<file path="src/rtl/my_fetch_pkg.sv">
// Shared types and defaults for the instruction-fetch stage.
package my_fetch_pkg;

  localparam int DEFAULT_WIDTH = 16;

  typedef enum logic [1:0] {
    IDLE  = 2'd0,
    FETCH = 2'd1,
    HOLD  = 2'd2
  } fetch_state_e;

endpackage

</file>
<file path="src/rtl/my_fetch_if.sv">
// ROM request/ack bus, downstream valid/ready bus and redirect inputs of the fetch stage.
interface my_fetch_if
  import my_fetch_pkg::*;
#(
  parameter int WIDTH = DEFAULT_WIDTH
);
  logic             jump;
  logic [WIDTH-1:0] jump_addr;
  logic [WIDTH-1:0] rom_addr;
  logic             rom_req;
  logic             rom_ack;
  logic [WIDTH-1:0] rom_data;
  logic [WIDTH-1:0] inst;
  logic [WIDTH-1:0] inst_pc;
  logic             inst_valid;
  logic             inst_ready;

  modport master (
    input  jump, jump_addr, rom_ack, rom_data, inst_ready,
    output rom_addr, rom_req, inst, inst_pc, inst_valid
  );

  modport slave (
    output jump, jump_addr, rom_ack, rom_data, inst_ready,
    input  rom_addr, rom_req, inst, inst_pc, inst_valid
  );
endinterface

</file>
<file path="src/rtl/my_mux.sv">
// Gate-library 2:1 multiplexer: y = sel ? b : a.
module my_mux (
  input  logic a,
  input  logic b,
  input  logic sel,
  output logic y
);
  assign y = sel ? b : a;
endmodule

</file>
<file path="src/rtl/my_pc.sv">
// Program counter register: reset > load > inc, next value selected by per-bit my_mux chains.
module my_pc #(
  parameter int               WIDTH     = 16,
  parameter logic [WIDTH-1:0] RESET_VAL = '0
) (
  input  logic             clk,
  input  logic             reset,
  input  logic             load,
  input  logic             inc,
  input  logic [WIDTH-1:0] load_val,
  output logic [WIDTH-1:0] pc
);
  logic [WIDTH-1:0] pc_q;
  logic [WIDTH-1:0] pc_d;
  logic [WIDTH-1:0] pc_plus1;
  logic [WIDTH-1:0] inc_sel;

  // Natural wrap of the adder gives 2^WIDTH-1 -> 0.
  assign pc_plus1 = pc_q + WIDTH'(1);

  for (genvar i = 0; i < WIDTH; i++) begin : g_bit
    my_mux u_inc_mux (
      .a   (pc_q[i]),
      .b   (pc_plus1[i]),
      .sel (inc),
      .y   (inc_sel[i])
    );
    my_mux u_load_mux (
      .a   (inc_sel[i]),
      .b   (load_val[i]),
      .sel (load),
      .y   (pc_d[i])
    );
  end

  always_ff @(posedge clk or posedge reset) begin
    if (reset) pc_q <= RESET_VAL;
    else       pc_q <= pc_d;
  end

  assign pc = pc_q;
endmodule

</file>
<file path="src/rtl/my_fetch.sv">
// Instruction-fetch stage: PC, ROM req/ack fetch, valid/ready hand-off downstream.
// Redirect (jump/jump_addr + flush) is built only when FETCH_JUMP_EN is defined.
module my_fetch
  import my_fetch_pkg::*;
#(
  parameter int               WIDTH    = DEFAULT_WIDTH,
  parameter logic [WIDTH-1:0] RESET_PC = '0
) (
  input logic        clk,
  input logic        reset,
  my_fetch_if.master bus
);
  fetch_state_e     state_q, state_d;
  logic [WIDTH-1:0] rom_addr_q, rom_addr_d;
  logic             rom_req_q, rom_req_d;
  logic [WIDTH-1:0] inst_q, inst_d;
  logic [WIDTH-1:0] inst_pc_q, inst_pc_d;
  logic             inst_valid_q, inst_valid_d;

  logic [WIDTH-1:0] pc_q;
  logic             pc_load;
  logic             pc_inc;
  logic             jump_w;
  logic [WIDTH-1:0] jump_addr_w;
  logic             flush_w;
  logic [WIDTH-1:0] fetch_target;

`ifdef FETCH_JUMP_EN
  logic flush_q, flush_d;
  assign jump_w      = bus.jump;
  assign jump_addr_w = bus.jump_addr;
  assign flush_w     = flush_q;
`else
  logic unused_jump;
  assign unused_jump = ^{bus.jump, bus.jump_addr};
  assign jump_w      = 1'b0;
  assign jump_addr_w = '0;
  assign flush_w     = 1'b0;
`endif

  // Address of the next request whenever the FSM (re)enters FETCH.
  assign fetch_target = jump_w ? jump_addr_w : pc_q;

  my_pc #(
    .WIDTH     (WIDTH),
    .RESET_VAL (RESET_PC)
  ) u_pc (
    .clk      (clk),
    .reset    (reset),
    .load     (pc_load),
    .inc      (pc_inc),
    .load_val (jump_addr_w),
    .pc       (pc_q)
  );

  always_comb begin
    state_d      = state_q;
    rom_addr_d   = rom_addr_q;
    rom_req_d    = rom_req_q;
    inst_d       = inst_q;
    inst_pc_d    = inst_pc_q;
    inst_valid_d = inst_valid_q;
    pc_load      = 1'b0;
    pc_inc       = 1'b0;
`ifdef FETCH_JUMP_EN
    flush_d      = flush_q;
`endif
    case (state_q)
      IDLE: begin
        state_d    = FETCH;
        rom_req_d  = 1'b1;
        rom_addr_d = fetch_target;
        pc_load    = jump_w;
      end
      FETCH: begin
        if (bus.rom_ack) begin
          if (jump_w || flush_w) begin
            // Stale word: drop it and reissue at the redirect target.
            rom_addr_d = fetch_target;
            pc_load    = jump_w;
`ifdef FETCH_JUMP_EN
            flush_d    = 1'b0;
`endif
          end else begin
            inst_d       = bus.rom_data;
            inst_pc_d    = pc_q;
            inst_valid_d = 1'b1;
            pc_inc       = 1'b1;
            rom_req_d    = 1'b0;
            state_d      = HOLD;
          end
        end else if (jump_w) begin
          // Request must stay stable until acked; remember to discard its data.
          pc_load = 1'b1;
`ifdef FETCH_JUMP_EN
          flush_d = 1'b1;
`endif
        end
      end
      HOLD: begin
        if (jump_w || bus.inst_ready) begin
          inst_valid_d = 1'b0;
          state_d      = FETCH;
          rom_req_d    = 1'b1;
          rom_addr_d   = fetch_target;
          pc_load      = jump_w;
        end
      end
      default: begin
        state_d   = IDLE;
        rom_req_d = 1'b0;
      end
    endcase
  end

  always_ff @(posedge clk or posedge reset) begin
    if (reset) begin
      state_q      <= IDLE;
      rom_addr_q   <= RESET_PC;
      rom_req_q    <= 1'b0;
      inst_q       <= '0;
      inst_pc_q    <= '0;
      inst_valid_q <= 1'b0;
`ifdef FETCH_JUMP_EN
      flush_q      <= 1'b0;
`endif
    end else begin
      state_q      <= state_d;
      rom_addr_q   <= rom_addr_d;
      rom_req_q    <= rom_req_d;
      inst_q       <= inst_d;
      inst_pc_q    <= inst_pc_d;
      inst_valid_q <= inst_valid_d;
`ifdef FETCH_JUMP_EN
      flush_q      <= flush_d;
`endif
    end
  end

  assign bus.rom_addr   = rom_addr_q;
  assign bus.rom_req    = rom_req_q;
  assign bus.inst       = inst_q;
  assign bus.inst_pc    = inst_pc_q;
  assign bus.inst_valid = inst_valid_q;
endmodule
</file>
<file path="src/flat_wrapper.sv">
// flat-port wrapper written by rule: the top's interface ports become plain ports
module my_fetch_flat import my_fetch_pkg::*;
#(
  parameter int               WIDTH    = DEFAULT_WIDTH,
  parameter logic [WIDTH-1:0] RESET_PC = '0
)
  (clk, reset, bus_jump, bus_jump_addr, bus_rom_ack, bus_rom_data, bus_inst_ready, bus_rom_addr, bus_rom_req, bus_inst, bus_inst_pc, bus_inst_valid);
  my_fetch_if #(.WIDTH(WIDTH)) bus_i ();
  input logic clk;
  input logic reset;
  input wire logic [$bits(bus_i.jump)-1:0] bus_jump;
  input wire logic [$bits(bus_i.jump_addr)-1:0] bus_jump_addr;
  input wire logic [$bits(bus_i.rom_ack)-1:0] bus_rom_ack;
  input wire logic [$bits(bus_i.rom_data)-1:0] bus_rom_data;
  input wire logic [$bits(bus_i.inst_ready)-1:0] bus_inst_ready;
  output wire logic [$bits(bus_i.rom_addr)-1:0] bus_rom_addr;
  output wire logic [$bits(bus_i.rom_req)-1:0] bus_rom_req;
  output wire logic [$bits(bus_i.inst)-1:0] bus_inst;
  output wire logic [$bits(bus_i.inst_pc)-1:0] bus_inst_pc;
  output wire logic [$bits(bus_i.inst_valid)-1:0] bus_inst_valid;
  assign bus_i.jump = bus_jump;
  assign bus_i.jump_addr = bus_jump_addr;
  assign bus_i.rom_ack = bus_rom_ack;
  assign bus_i.rom_data = bus_rom_data;
  assign bus_i.inst_ready = bus_inst_ready;
  assign bus_rom_addr = bus_i.rom_addr;
  assign bus_rom_req = bus_i.rom_req;
  assign bus_inst = bus_i.inst;
  assign bus_inst_pc = bus_i.inst_pc;
  assign bus_inst_valid = bus_i.inst_valid;
  my_fetch #(.WIDTH(WIDTH), .RESET_PC(RESET_PC)) u_core (.clk(clk), .reset(reset), .bus(bus_i));
endmodule
</file>
<file path="config.mk">
export PLATFORM = ihp-sg13g2
export DESIGN_NAME = my_fetch_flat
export DESIGN_NICKNAME = d
export VERILOG_FILES = /design/src/rtl/my_fetch_pkg.sv /design/src/rtl/my_fetch_if.sv /design/src/rtl/my_mux.sv /design/src/rtl/my_pc.sv /design/src/rtl/my_fetch.sv /design/src/flat_wrapper.sv
export SDC_FILE = /design/constraint.sdc
export NUM_CORES = 1
export LEC_CHECK = 0
export BUFFER_PORTS_ARGS = -buffer_cell sg13g2_buf_4
export CAP_MARGIN = 15
export CORE_AREA = 20 20 144 135
export CTS_CLUSTER_DIAMETER = 100
export CTS_CLUSTER_SIZE = 4
export DETAILED_ROUTE_END_ITERATION = 8
export DIE_AREA = 0 0 164 155
export REMOVE_ABC_BUFFERS = 1
export SLEW_MARGIN = 20
export SYNTH_ARGS = -nofsm -noshare
export SYNTH_HDL_FRONTEND = slang
export SYNTH_SLANG_ARGS = --single-unit
</file>
<file path="constraint.sdc">
create_clock -name clk -period 1.4 [get_ports clk]
set_input_delay 0 -clock clk [delete_from_list [all_inputs] [get_ports clk]]
set_output_delay 0 -clock clk [all_outputs]
set_load 0.05 [all_outputs]
</file>
<file path="ihp-sg13g2_excerpts/config.mk">
# From ihp-sg13g2/config.mk (excerpt)
# A value set with ?= is a default, which the design's own settings replace.
export DONT_USE_CELLS += \
sg13g2_lgcp_1 \
sg13g2_sighold \
sg13g2_slgcp_1 \
sg13g2_dfrbp_2
export MIN_ROUTING_LAYER    ?= Metal2
export MAX_ROUTING_LAYER    ?= Metal5
</file>
<file path="ihp-sg13g2_excerpts/tech.lef">
# From ihp-sg13g2/lef/sg13g2_tech.lef (excerpt)
LAYER Metal1
  TYPE ROUTING ;
  DIRECTION HORIZONTAL ;
  PITCH 0.42 ;
  WIDTH 0.16 ;
END Metal1
LAYER Metal2
  TYPE ROUTING ;
  DIRECTION VERTICAL ;
  PITCH 0.48 ;
  WIDTH 0.20 ;
END Metal2
LAYER Metal3
  TYPE ROUTING ;
  DIRECTION HORIZONTAL ;
  PITCH 0.42 ;
  WIDTH 0.20 ;
END Metal3
LAYER Metal4
  TYPE ROUTING ;
  DIRECTION VERTICAL ;
  PITCH 0.48 ;
  WIDTH 0.20 ;
END Metal4
LAYER Metal5
  TYPE ROUTING ;
  DIRECTION HORIZONTAL ;
  PITCH 0.42 ;
  WIDTH 0.20 ;
END Metal5
# From ihp-sg13g2/lef/sg13g2_stdcell.lef (excerpt)
SITE CoreSite
  CLASS CORE ;
  SIZE 0.48 BY 3.78 ;
END CoreSite
</file>
<file path="ihp-sg13g2_excerpts/setRC.tcl">
# From ihp-sg13g2/setRC.tcl (excerpt)
# Resistance in kohm and capacitance in pF, per um of wire. Final timing uses extracted values instead.
set_layer_rc -layer Metal2 -resistance 2.53519E-03 -capacitance 1.69121E-04
set_layer_rc -layer Metal3 -resistance 1.54329E-03 -capacitance 1.82832E-04
set_layer_rc -layer Metal4 -resistance 6.31424E-04 -capacitance 1.66454E-04
set_layer_rc -layer Metal5 -resistance 6.84051E-04 -capacitance 8.57431E-05
set_wire_rc -signal -resistance 2.07259E-03 -capacitance 1.73072E-04
set_wire_rc -clock -resistance 2.48603E-03 -capacitance 1.44812E-04
</file>
<file path="ihp-sg13g2_excerpts/cells.lib">
/* Excerpt of the cell library that the flow read, with its values unchanged. It holds, for a
   selection of cell families, the type with the most instances after synthesis (run 1). Some cells
   of the worst setup path after layout (run 1) are included. Delay tables are given for some arcs
   of that path. Further tables are examples, with their first few index points only. Everything
   else is left out. */
/* ihp-sg13g2/lib/sg13g2_stdcell_typ_1p20V_25C.lib */
library (sg13g2_stdcell_typ_1p20V_25C) {
  delay_model : table_lookup;
  capacitive_load_unit (1,pf);
  leakage_power_unit : "1pW";
  time_unit : "1ns";
  voltage_unit : "1V";
  nom_temperature : 25;
  nom_voltage : 1.2;
  operating_conditions (sg13g2_stdcell_typ_1p20V_25C) {
    process : 1;
    temperature : 25;
    voltage : 1.2;
  }
  lu_table_template (TIMING_DELAY_7x7ds1) {
    variable_1 : input_net_transition;
    variable_2 : total_output_net_capacitance;
  }
  power_lut_template (passive_POWER_7x1ds1) {
    variable_1 : input_transition_time;
  }
  cell (sg13g2_dfrbpq_1) {
    area : 48.9888;
    cell_leakage_power : 510.516;
    pin (Q) {
      direction : "output";
      function : "IQ";
      timing () {
        related_pin : "CLK";
        timing_sense : non_unate;
        timing_type : rising_edge;
        cell_rise (TIMING_DELAY_7x7ds1) {
          index_1 ("0.0186, 0.0966, 0.174, 0.3294, 0.6408, 1.263, 2.5074");
          index_2 ("0.001, 0.0234, 0.039, 0.0648, 0.108, 0.18, 0.3");
          values ( \
            "0.156312, 0.221556, 0.264872, 0.336742, 0.456284, 0.655461, 0.98727", \
            "0.193883, 0.259702, 0.303134, 0.374646, 0.494267, 0.693571, 1.02603", \
            "0.219552, 0.28525, 0.328671, 0.400172, 0.519756, 0.718981, 1.05283", \
            "0.258003, 0.323679, 0.367198, 0.438686, 0.558207, 0.75734, 1.0894", \
            "0.313349, 0.378983, 0.422406, 0.494019, 0.613563, 0.812697, 1.14462", \
            "0.389671, 0.455303, 0.498808, 0.570266, 0.689911, 0.889149, 1.22102", \
            "0.492522, 0.55849, 0.601935, 0.673454, 0.793027, 0.992345, 1.32417" \
          );
        }
      }
    }
    pin (CLK) {
      direction : "input";
      capacitance : 0.00276968;
      internal_power () {
        rise_power (passive_POWER_7x1ds1) {
          index_1 ("0.0186, 0.0966");
          values ( \
            "0.0110468, 0.0106605" \
          );
        }
      }
    }
    pin (D) {
      direction : "input";
      capacitance : 0.00141962;
    }
    pin (RESET_B) {
      direction : "input";
      capacitance : 0.00508666;
    }
    ff (IQ,IQN) {
      clear : "RESET_B'";
      clocked_on : "CLK";
      next_state : "D";
    }
  }
  cell (sg13g2_mux2_1) {
    area : 18.144;
    cell_leakage_power : 246.339;
    pin (X) {
      direction : "output";
      function : "(!S*A0)+(S*A1)";
    }
    pin (A0) {
      direction : "input";
      capacitance : 0.00278055;
    }
    pin (A1) {
      direction : "input";
      capacitance : 0.00288461;
    }
    pin (S) {
      direction : "input";
      capacitance : 0.00505031;
    }
  }
  cell (sg13g2_nand2_1) {
    area : 7.2576;
    cell_leakage_power : 81.2456;
    pin (Y) {
      direction : "output";
      function : "!(A*B)";
    }
    pin (A) {
      direction : "input";
      capacitance : 0.00288593;
    }
    pin (B) {
      direction : "input";
      capacitance : 0.00297812;
    }
  }
  cell (sg13g2_nand4_1) {
    area : 10.8864;
    pin (Y) {
      direction : "output";
      function : "!(A*B*C*D)";
      timing () {
        related_pin : "D";
        timing_sense : negative_unate;
        timing_type : combinational;
        cell_fall (TIMING_DELAY_7x7ds1) {
          index_1 ("0.0186, 0.0966, 0.174, 0.3294, 0.6408, 1.263, 2.5074");
          index_2 ("0.001, 0.0234, 0.039, 0.0648, 0.108, 0.18, 0.3");
          values ( \
            "0.0829563, 0.26089, 0.383439, 0.585524, 0.924268, 1.4886, 2.429", \
            "0.108794, 0.289985, 0.412895, 0.615797, 0.954387, 1.51909, 2.45905", \
            "0.1265, 0.313436, 0.436884, 0.639755, 0.978807, 1.54337, 2.48389", \
            "0.15249, 0.354015, 0.480567, 0.684932, 1.02435, 1.58912, 2.53059", \
            "0.187634, 0.422377, 0.557601, 0.77073, 1.11463, 1.68012, 2.62139", \
            "0.228723, 0.531543, 0.685669, 0.918641, 1.28188, 1.86062, 2.80524", \
            "0.284925, 0.693449, 0.885356, 1.15815, 1.56272, 2.18255, 3.1595" \
          );
        }
      }
    }
    pin (A) {
      direction : "input";
      capacitance : 0.00287103;
    }
    pin (B) {
      direction : "input";
      capacitance : 0.00301034;
    }
    pin (C) {
      direction : "input";
      capacitance : 0.00302907;
    }
    pin (D) {
      direction : "input";
      capacitance : 0.00299934;
    }
  }
  cell (sg13g2_xnor2_1) {
    area : 14.5152;
    cell_leakage_power : 194.767;
    pin (Y) {
      direction : "output";
      function : "!(A^B)";
    }
    pin (A) {
      direction : "input";
      capacitance : 0.00562179;
    }
    pin (B) {
      direction : "input";
      capacitance : 0.00508831;
    }
  }
}
</file>
---- Use of the excerpt's cells after synthesis (run 1) ----
instances and area
  cell type         count  area (um2)
  dfrbpq_1          67     3282.2
  mux2_1            46     834.6
  xnor2_1           13     188.7
  nand2_1           10     72.6
  nand4_1           4      43.5
  other types (15)  34     341.1
  total             174    4762.8

---- Worst setup path after layout (run 1), arc by arc ----
With extracted wires. A load is pins plus wire; the timer also models wire resistance, so a delay can differ from the table's value at that load.
start of the path
  path kind ............................... flip-flop to flip-flop
  clock arrival at the launching flip-flop .. 0.3310 ns
arcs
  cell type  pins    transitions  wire delay to the input (ns)  input transition (ns)  load capacitance (pF)  arc delay (ns)  arrival at the output (ns)
  dfrbpq_1   CLK->Q  rise->rise   0.0000                        0.0330                 0.0292                 0.2444          0.5754
  nand4_1    A->Y    rise->fall   0.0006                        0.1242                 0.0078                 0.1482          0.7243
  nor4_2     B->Y    fall->rise   0.0001                        0.1298                 0.0360                 0.3510          1.0754
  nand4_1    D->Y    rise->fall   0.0007                        0.3518                 0.0066                 0.2063          1.2824
  xnor2_1    B->Y    fall->fall   0.0001                        0.1266                 0.0020                 0.1160          1.3985
at the end point
  arrival ................................. 1.3985 ns
  data required time ...................... 1.6128 ns
  setup slack ............................. 0.2143 ns

==> results.py, run 1 <==
metrics = {
    "timing": {
        "finalHoldViolCount": 0,
        "slew_headroom_pct": 86.0,
        "setup_tns_ps": 0,
        "worst_slew_pin_slew_ps": 352,
        "setup_viol": 0,
        "fin_worst_skew_ps": 2.81,
        "max_freq_mhz": 843,
        "post-route-min-period_ps": 1190,
        "drv_fanout": 1,
        "fin_hold_ws_ps": 27.3,
        "fin_crit_sh_pct": 84.7,
        "setup_slack_ps": 214,
        "rsz0062_at_grt": "no",
        "drv_slew": 0,
    },
    "power": {
        "p_sw_share_pct": 27.0,
        "max-vdd-ir-drop_mv": 8.87,
        "power_frac_clock_pct": 20.2,
        "p_total_w": 0.00703,
        "p_int_w": 0.00513,
        "power_frac_seq_pct": 50.0,
        "combinationalPowerShare_pct": 29.8,
        "leakagePower_nw": 491,
        "powerDensity_nw_per_um2": 1050,
        "power.switching_w": 0.00190,
    },
    "placed_design": {
        "gp_congestion": 0.482,
        "port_buffers": 69,
        "dp_slack_ps": 184,
        "dp_hpwl_um": 6230,
    },
    "critical_path": {
        "rr_worst_depth": 4,
        "critPathCaptureType": "register",
        "cp-start-kind": "register",
        "critPathArrivalTime_ps": 1400,
        "critPathMaxFanout": 7,
        "worstPathRequired_ps": 1610,
        "critPathKind": "register to register",
        "reg2reg_to": "u_core.u_pc.pc[12]$_DFFE_PP0P_",
        "rrSetupSlack_ps": 210,
        "timing.rr.start": "u_core.u_pc.pc[3]$_DFFE_PP0P_",
    },
    "die": {
        "die_w_um": 164,
        "tap_cells": 0,
        "rows": 29,
        "dieArea_um2": 25400,
        "core_um2": 13600,
        "io_pins": 87,
        "start_util_pct": 35.1,
        "die_y_um": 155,
    },
    "synth": {
        "synth_cell_types": 20,
        "yosys.cell_count.top_type": "dfrbpq_1",
        "synth_area_leaders": "dfrbpq_1 (69%), mux2_1 (18%), xnor2_1 (4.0%)",
        "yosysTopAreaCell": "dfrbpq_1",
        "synth-seq-cells": 67,
        "syn_area_um2": 4760,
        "ys_warn_count": 1,
        "synth_top_area_share_pct": 68.9,
        "ys.flop_type": "dfrbpq_1",
        "netlist_instances": 174,
        "netlist_top_cells_count": "dfrbpq_1 (67), mux2_1 (46), xnor2_1 (13)",
        "synth.avg_cell_area_um2": 27.4,
        "yosysSeqAreaShare_pct": 68.9,
    },
    "finish": {
        "drive_gt1_share_pct": 29.0,
        "nets": 336,
        "syn2layout_area_growth_pct": 40.0,
        "ff_latch_area_um2": 3280,
        "n_antenna_cell": 0,
        "utilization_pct": 49.1,
        "multi_input_area_um2": 1420,
        "fillerInstances": 734,
    },
    "min_path": {
        "hold_path_class": "input pin to async pin",
    },
    "grt": {
        "grt_pass1_wl_um": 13100,
        "grt_max_degree": 17,
        "grtUsageTotal_pct": 4.75,
        "grt_pass1_vias": 1912,
        "antenna_found_initial": 0,
        "grt_overflow": 0,
    },
    "cts": {
        "htreeDepth": 4,
        "cts_buffer_depth": 2,
        "cts-root-buf": "buf_4",
        "path_clk_slew_ps": 30,
        "postCtsSetupBuffers": 0,
        "cts_tree": "done",
        "numCtsBuffers": 17,
        "clock_sinks": 67,
        "clk-insertion-delay-late_ps": 330,
    },
    "drt": {
        "viasPerCell": 5.43,
        "drt_iter0_drc": 70,
        "wl_per_cell_um": 27.3,
        "vias": 1682,
        "route.antenna.remaining_nets": 0,
        "first_pass_iters": 4,
        "wirelength_um": 8470,
        "drc_errors": 0,
    },
    "job": {
        "drv_cap": 0,
    },
    "outcome": {
        "violations": "fanout limit",
        "status": "complete, but fails checks",
    },
}
## cell families after synthesis
logic type | count (synthesis) | synth area share (%)
AND/OR/NAND/NOR | 30 | 6.13
XOR/XNOR | 16 | 4.88
multiplexers | 46 | 17.5
flip-flops | 67 | 68.9
AO/OA/AOI/OAI | 6 | 1.18
buffers and inverters | 9 | 1.37
## cell usage in the layout (no fill, tap or decap)
master	n
buf_4	70
dfrbpq_1	67
mux2_1	46
buf_1	22
dlygate4sd3_1	19
inv_1	16
buf_8	16
xnor2_1	13
nand2_1	10
nand3_1	5
nand4_1	4
o21ai_1	4
xor2_1	3
nand2b_1	3
nor2_1	2
nor4_2	2
buf_2	2
nand3b_1	1
nor3_1	1
and4_1	1
nor2b_1	1
a21oi_1	1
a22oi_1	1
## state kept, by name, summed over array words and instances (netlist names)
register	count
u_core.bus.inst	16
u_core.bus.inst_pc	16
u_core.bus.inst_valid	1
u_core.bus.rom_addr	16
u_core.state_q	2
u_core.u_pc.pc	16
## routing by layer
layer	wire [um]	up-vias	share of wire [%]	global-route usage (%)
Metal1	-	924	-	-
Metal4	32	0	0.38	0
Metal3	4290	8	51	8.65
Metal2	4150	750	49	10.5
Metal5	0	-	0	0
## how the worst max path moves through the flow
stage / startpoint / end / slack, ps / depth (start not counted)
finish: u_core.u_pc.pc[3]$_DFFE_PP0P_ / u_core.u_pc.pc[12]$_DFFE_PP0P_ / 210 / 4
global route: u_core.u_pc.pc[3]$_DFFE_PP0P_ / u_core.u_pc.pc[15]$_DFFE_PP0P_ / 100 / 4
CTS: u_core.u_pc.pc[3]$_DFFE_PP0P_ / u_core.u_pc.pc[12]$_DFFE_PP0P_ / 170 / 4
detailed placement: u_core.u_pc.pc[3]$_DFFE_PP0P_ / u_core.u_pc.pc[12]$_DFFE_PP0P_ / 180 / 4
global placement: u_core.u_pc.pc[4]$_DFFE_PP0P_ / u_core.u_pc.pc[15]$_DFFE_PP0P_ / 210 / 4
floorplan: u_core.state_q[0]$_DFFE_PP0P_ / u_core.u_pc.pc[8]$_DFFE_PP0P_ / -890 / 4
## final cells by class
type	instances	share of cell area, %
Sequential cell	67	49.2
Timing Repair Buffer	112	22.3
Multi-Input combinational cell	98	21.2
Clock buffer	17	5.88
Clock inverter	13	1.06
Inverter	3	0.245
## timing repair
| item | 4_1_cts | 5_1_grt |
|---|---|---|
| gates resized for setup | 0 | 0 |
| endpoints found under the hold margin | 24 | 0 |
| hold buffers | 19 | 0 |
## metrics by stage
stage               area, um^2  cells
floorplan                 4710    168
global placement          5890    261
detailed placement        5890    261
CTS                       6670    310
global route              6670    310
finish                    6670    310
## critical path, stage by stage (launching register included)
cell	delay [ps]
dfrbpq_1	240
nand4_1	150
nor4_2	350
nand4_1	210
xnor2_1	120
## power by group through the flow
stage	sequential [W]	combinational (W)	clock, W
finish	0.00352	0.00209	0.00142
global route	0.00357	0.00222	0.00154
CTS	0.00353	0.00214	0.00145
detailed placement	0.00354	0.00208	0
global placement	0.00354	0.00207	0
floorplan	0.00419	0.000713	0
(Power assumes the default switching activity.)
==> run 2: changes to the inputs <==
==> constraint.sdc (replaced) <==
create_clock -name clk -period 1 [get_ports clk]
set_input_delay 0 -clock clk [delete_from_list [all_inputs] [get_ports clk]]
set_output_delay 0 -clock clk [all_outputs]
set_load 0.05 [all_outputs]
==> results.py, run 2 (synthesis gave the netlist of run 1 again) <==
metrics = {
    "finish": {
        "fin_area_um2": 6890,
        "final_common_cell": "buf_4",
        "n_antenna_cell": 0,
        "nets": 349,
        "mostFrequentLayoutCells": "buf_4 (78), dfrbpq_1 (66), mux2_1 (46)",
        "utilization_pct": 50.7,
        "syn2layout_area_growth_pct": 44.6,
        "drive_gt1_share_pct": 32.5,
    },
    "outcome": {
        "violations": "fanout limit",
        "status": "complete, but fails checks",
    },
    "die": {
        "die_w_um": 164,
        "core_um2": 13600,
        "die_y_um": 155,
        "io_pins": 87,
        "rows": 29,
        "dieArea_um2": 25400,
        "start_util_pct": 35.1,
        "tap_cells": 0,
    },
    "timing": {
        "max_freq_mhz": 1030,
        "setup_tns_ps": 0,
        "slew_headroom_pct": 91.3,
        "rsz0062_at_grt": "yes",
        "finalHoldViolCount": 0,
        "drv_fanout": 1,
        "setup_slack_ps": 28.9,
        "setup_viol": 0,
        "drv_slew": 0,
        "worst_slew_pin_slew_ps": 218,
        "post-route-min-period_ps": 971,
        "fin_crit_sh_pct": 97.1,
        "fin_worst_skew_ps": 3.62,
        "fin_hold_ws_ps": 213,
    },
    "cts": {
        "clock_sinks": 67,
        "cts-root-buf": "buf_4",
        "numCtsBuffers": 17,
        "cts_tree": "done",
        "cts_buffer_depth": 2,
        "htreeDepth": 4,
        "path_clk_slew_ps": 30,
        "clk-insertion-delay-late_ps": 330,
    },
    "grt": {
        "grt_overflow": 0,
        "grtUsageTotal_pct": 4.93,
        "grt_pass1_vias": 2015,
        "grt_max_degree": 17,
        "grt_pass1_wl_um": 13600,
        "antenna_found_initial": 0,
    },
    "drt": {
        "drt_iter0_drc": 98,
        "vias": 1738,
        "route.antenna.remaining_nets": 0,
        "wirelength_um": 8880,
        "viasPerCell": 5.38,
        "wl_metal2_um": 4580,
        "wl_per_cell_um": 27.5,
        "wl_metal4_um": 19,
        "drc_errors": 0,
        "first_pass_iters": 4,
        "wl_metal3_um": 4280,
    },
    "power": {
        "powerDensity_nw_per_um2": 1460,
        "leakagePower_nw": 478,
        "max-vdd-ir-drop_mv": 18.8,
    },
    "critical_path": {
        "critPathArrivalTime_ps": 1180,
        "critPathKind": "register to register",
        "critPathMaxFanout": 7,
        "worstPathRequired_ps": 1210,
        "critPathCaptureType": "register",
        "cp-start-kind": "register",
    },
    "placed_design": {
        "port_buffers": 69,
        "dp_slack_ps": -7.65,
        "dp_hpwl_um": 6620,
        "placed_area_um2": 6090,
        "gp_congestion": 0.487,
    },
    "job": {
        "drv_cap": 0,
    },
    "min_path": {
        "hold_path_class": "input pin to register",
    },
}
-- run 2: power by group --
part	switching, W	total [W]	internal, W
Combinational	0.00170	0.00319	0.00149
Sequential	0.000274	0.00488	0.00461
Clock	0.000765	0.00201	0.00124
Total	0.00274	0.0101	0.00734
-- run 2: repair_timing --
| item | 4_1_cts | 5_1_grt |
|---|---|---|
| pin swaps | 2 | 2 |
| hold buffers | 19 | 0 |
| hold endpoints to repair | 27 | 0 |
| endpoints found under the setup margin | 3 | 15 |
| cloned | 0 | 0 |
| gates resized for setup | 0 | 3 |
| setup buffers | 1 | 0 |
-- run 2: area by class of cell --
type                       instances  area, um^2
multi-input combinational         98        1420
timing repair buffer             125        1710
inverter                           3        16.3
clock buffer                      17         392
sequential                        67        3280
fill                             746        6690
clock inverter                    13        70.8
-- run 2: worst paths after layout --
| kind | start | end | slack (ps) | depth (start not counted) |
|---|---|---|---|---|
| max reg2reg | u_core.u_pc.pc[3]$_DFFE_PP0P_ | u_core.u_pc.pc[12]$_DFFE_PP0P_ | 30 | 5 |
| min reg2reg | u_core.bus.inst_pc[5]$_DFFE_PP0P_ | u_core.bus.inst_pc[5]$_DFFE_PP0P_ | 290 | 2 |
| max | u_core.u_pc.pc[3]$_DFFE_PP0P_ | u_core.u_pc.pc[12]$_DFFE_PP0P_ | 30 | 5 |
| min | bus_rom_ack | u_core.state_q[0]$_DFFE_PP0P_ | 210 | 3 |
| max in group asynchronous | reset | u_core.bus.rom_addr[6]$_DFFE_PP0P_ | 300 | 5 |
| min in group asynchronous | reset | u_core.bus.inst[6]$_DFFE_PP0P_ | 350 | 3 |
-- run 2: critical path, cell delays in order (launching register included) --
cell and delay (ps):
dfrbpq_1 180, nand4_1 130, nor4_2 170, buf_8 120
nand4_1 130, xnor2_1 120
-- run 2: metrics by stage --
| stage | total power (W) | instances |
|---|---|---|
| 4_1_cts | 0.0102 | 323 |
| 2_1_floorplan | 0.00686 | 168 |
| 5_1_grt | 0.0105 | 323 |
| 3_5_place_dp | 0.00806 | 273 |
| 3_3_place_gp | 0.00802 | 273 |
| 6_report | 0.0101 | 323 |
-- run 2: metal layers --
metal	global-route usage (%)	up-vias	share of wire [%]
Metal3	8.53	6	48
Metal1	-	949	-
Metal2	11.5	783	52
Metal5	0	-	0
Metal4	0	0	0.21
==> run 3: changes to the inputs <==
--- a/config.mk
+++ b/config.mk
@@ -7,11 +7,11 @@
 export LEC_CHECK = 0
 export BUFFER_PORTS_ARGS = -buffer_cell sg13g2_buf_4
 export CAP_MARGIN = 15
-export CORE_AREA = 20 20 144 135
+export CORE_AREA = 20 20 161 122
 export CTS_CLUSTER_DIAMETER = 100
 export CTS_CLUSTER_SIZE = 4
 export DETAILED_ROUTE_END_ITERATION = 8
-export DIE_AREA = 0 0 164 155
+export DIE_AREA = 0 0 181 142
 export REMOVE_ABC_BUFFERS = 1
 export SLEW_MARGIN = 20
 export SYNTH_ARGS = -nofsm -noshare
==> results.py, run 3 (synthesis gave the netlist of run 1 again) <==
metrics = {
    "outcome": {
        "status": "complete, but fails checks",
        "violations": "fanout limit",
    },
    "drt": {
        "route.antenna.remaining_nets": 0,
        "viasPerCell": 5.40,
        "drt_iter0_drc": 43,
        "drc_errors": 0,
        "wirelength_um": 8600,
        "vias": 1739,
        "wl_per_cell_um": 26.7,
        "first_pass_iters": 4,
    },
    "grt": {
        "grt_overflow": 0,
        "grtUsageTotal_pct": 4.83,
        "grt_max_degree": 17,
        "antenna_found_initial": 0,
        "grt_pass1_vias": 2035,
        "grt_pass1_wl_um": 13400,
    },
    "power": {
        "p_sw_share_pct": 25.3,
        "combinationalPowerShare_pct": 28.0,
        "power_frac_clock_pct": 29.5,
        "power.switching_w": 0.00292,
        "leakagePower_nw": 489,
        "power_frac_seq_pct": 42.5,
        "powerDensity_nw_per_um2": 1590,
        "max-vdd-ir-drop_mv": 48.3,
        "p_int_w": 0.00859,
    },
    "job": {
        "drv_cap": 0,
    },
    "critical_path": {
        "cpMostUsedCell": "nand4_1",
        "crit_buf_inv": 1,
        "critPathKind": "register to register",
        "critPathMaxFanout": 7,
        "critPathTopFamily": "simple AND/OR/NAND/NOR gates",
        "cp-start-kind": "register",
        "slowest_delay_ps": 180,
        "worstPathRequired_ps": 1170,
        "critPathCaptureType": "register",
        "worstPathCellList": "nand4_1 -> nor4_2 -> buf_2 -> nand4_1 -> xnor2_1",
        "critPathArrivalTime_ps": 1140,
        "critPathSlowestCell": "dfrbpq_1",
    },
    "placed_design": {
        "port_buffers": 69,
        "dpl.cell_count": 272,
        "gp_congestion": 0.576,
        "dp_hpwl_um": 6390,
    },
    "cts": {
        "cts_tree": "done",
        "clk-insertion-delay-late_ps": 290,
        "htreeDepth": 4,
        "cts-root-buf": "buf_8",
        "numCtsBuffers": 17,
        "path_clk_slew_ps": 30,
        "clock_sinks": 67,
        "cts_buffer_depth": 2,
    },
    "timing": {
        "drv_fanout": 1,
        "rsz0062_at_grt": "yes",
        "finalHoldViolCount": 0,
        "worst_slew_pin_slew_ps": 218,
        "setup_tns_ps": 0,
        "post-route-min-period_ps": 964,
        "drv_slew": 0,
        "setup_viol": 0,
        "max_freq_mhz": 1040,
        "slew_headroom_pct": 91.3,
        "fin_worst_skew_ps": 8.78,
        "fin_crit_sh_pct": 96.4,
    },
    "die": {
        "die_w_um": 181,
        "start_util_pct": 34.5,
        "die_y_um": 142,
        "rows": 26,
        "io_pins": 87,
        "tap_cells": 0,
        "dieArea_um2": 25700,
        "core_um2": 13800,
    },
    "finish": {
        "nets": 348,
        "syn2layout_area_growth_pct": 52.2,
        "mostFrequentLayoutCells": "buf_4 (73), dfrbpq_1 (63), mux2_1 (46)",
        "utilization_pct": 52.5,
        "final_cells": 322,
        "fillerInstances": 703,
        "n_antenna_cell": 0,
        "drive_gt1_share_pct": 34.5,
        "final_common_cell": "buf_4",
    },
    "min_path": {
        "hold_path_class": "input pin to async pin",
    },
}
## run 3: area by class of cell
cell class              count  area, um^2  area share (%)
flip-flops and latches     67        3290            45.4
clock buffers              17         749            10.3
clock inverters            13        70.8           0.976
multi-input cells          98        1420            19.6
repair buffers            124        1710            23.5
inverters                   3        16.3           0.225
## run 3: per-layer routing
layer | vias to the layer above | wire (um) | global-route usage (%)
Metal2 | 781 | 4040 | 10.3
Metal5 | - | 0 | 0
Metal1 | 950 | - | -
Metal4 | 0 | 47 | 0
Metal3 | 8 | 4520 | 9.09
## run 3: power groups by stage
stage / sequential [W] / clock [W] / combinational [W]
2_1_floorplan: 0.00586 / 0 / 0.000999
5_1_grt: 0.00496 / 0.00355 / 0.00343
3_5_place_dp: 0.00492 / 0 / 0.00318
6_report: 0.00489 / 0.00339 / 0.00322
4_1_cts: 0.00490 / 0.00344 / 0.00324
3_3_place_gp: 0.00491 / 0 / 0.00317
## run 3: what timing repair did
action                                 in CTS  in global routing
pin swaps                                   1                  6
setup endpoints to repair                   1                 38
setup buffers                               0                  2
gates resized for setup                     0                  8
hold buffers                               18                  0
endpoints found under the hold margin      20                  0
## run 3: final timing paths
| path | cells past startpoint | to | start | slack, ps |
|---|---|---|---|---|
| setup / recovery | 5 | u_core.u_pc.pc[12]$_DFFE_PP0P_ | u_core.u_pc.pc[3]$_DFFE_PP0P_ | 40 |
| hold / removal | 2 | u_core.u_pc.pc[13]$_DFFE_PP0P_ | reset | 90 |
| setup reg to reg | 5 | u_core.u_pc.pc[12]$_DFFE_PP0P_ | u_core.u_pc.pc[3]$_DFFE_PP0P_ | 40 |
| hold reg to reg | 2 | u_core.bus.inst_pc[5]$_DFFE_PP0P_ | u_core.bus.inst_pc[5]$_DFFE_PP0P_ | 290 |
| max in group asynchronous | 4 | u_core.u_pc.pc[2]$_DFFE_PP0P_ | reset | 590 |
| min in group clk | 3 | u_core.state_q[0]$_DFFE_PP0P_ | bus_rom_ack | 260 |
## run 3: through the flow
stage / hold slack [ps] / power (W) / worst slack (ps) / cell area, um^2
2_1_floorplan: 83.6 / 0.00686 / -1290 / 4710
3_3_place_gp: 193 / 0.00808 / 13.1 / 6090
3_5_place_dp: 183 / 0.00809 / 6.27 / 6090
4_1_cts: 84.8 / 0.0116 / 1.01 / 7210
5_1_grt: 104 / 0.0119 / -26.0 / 7250
6_report: 88.2 / 0.0115 / 36.1 / 7250
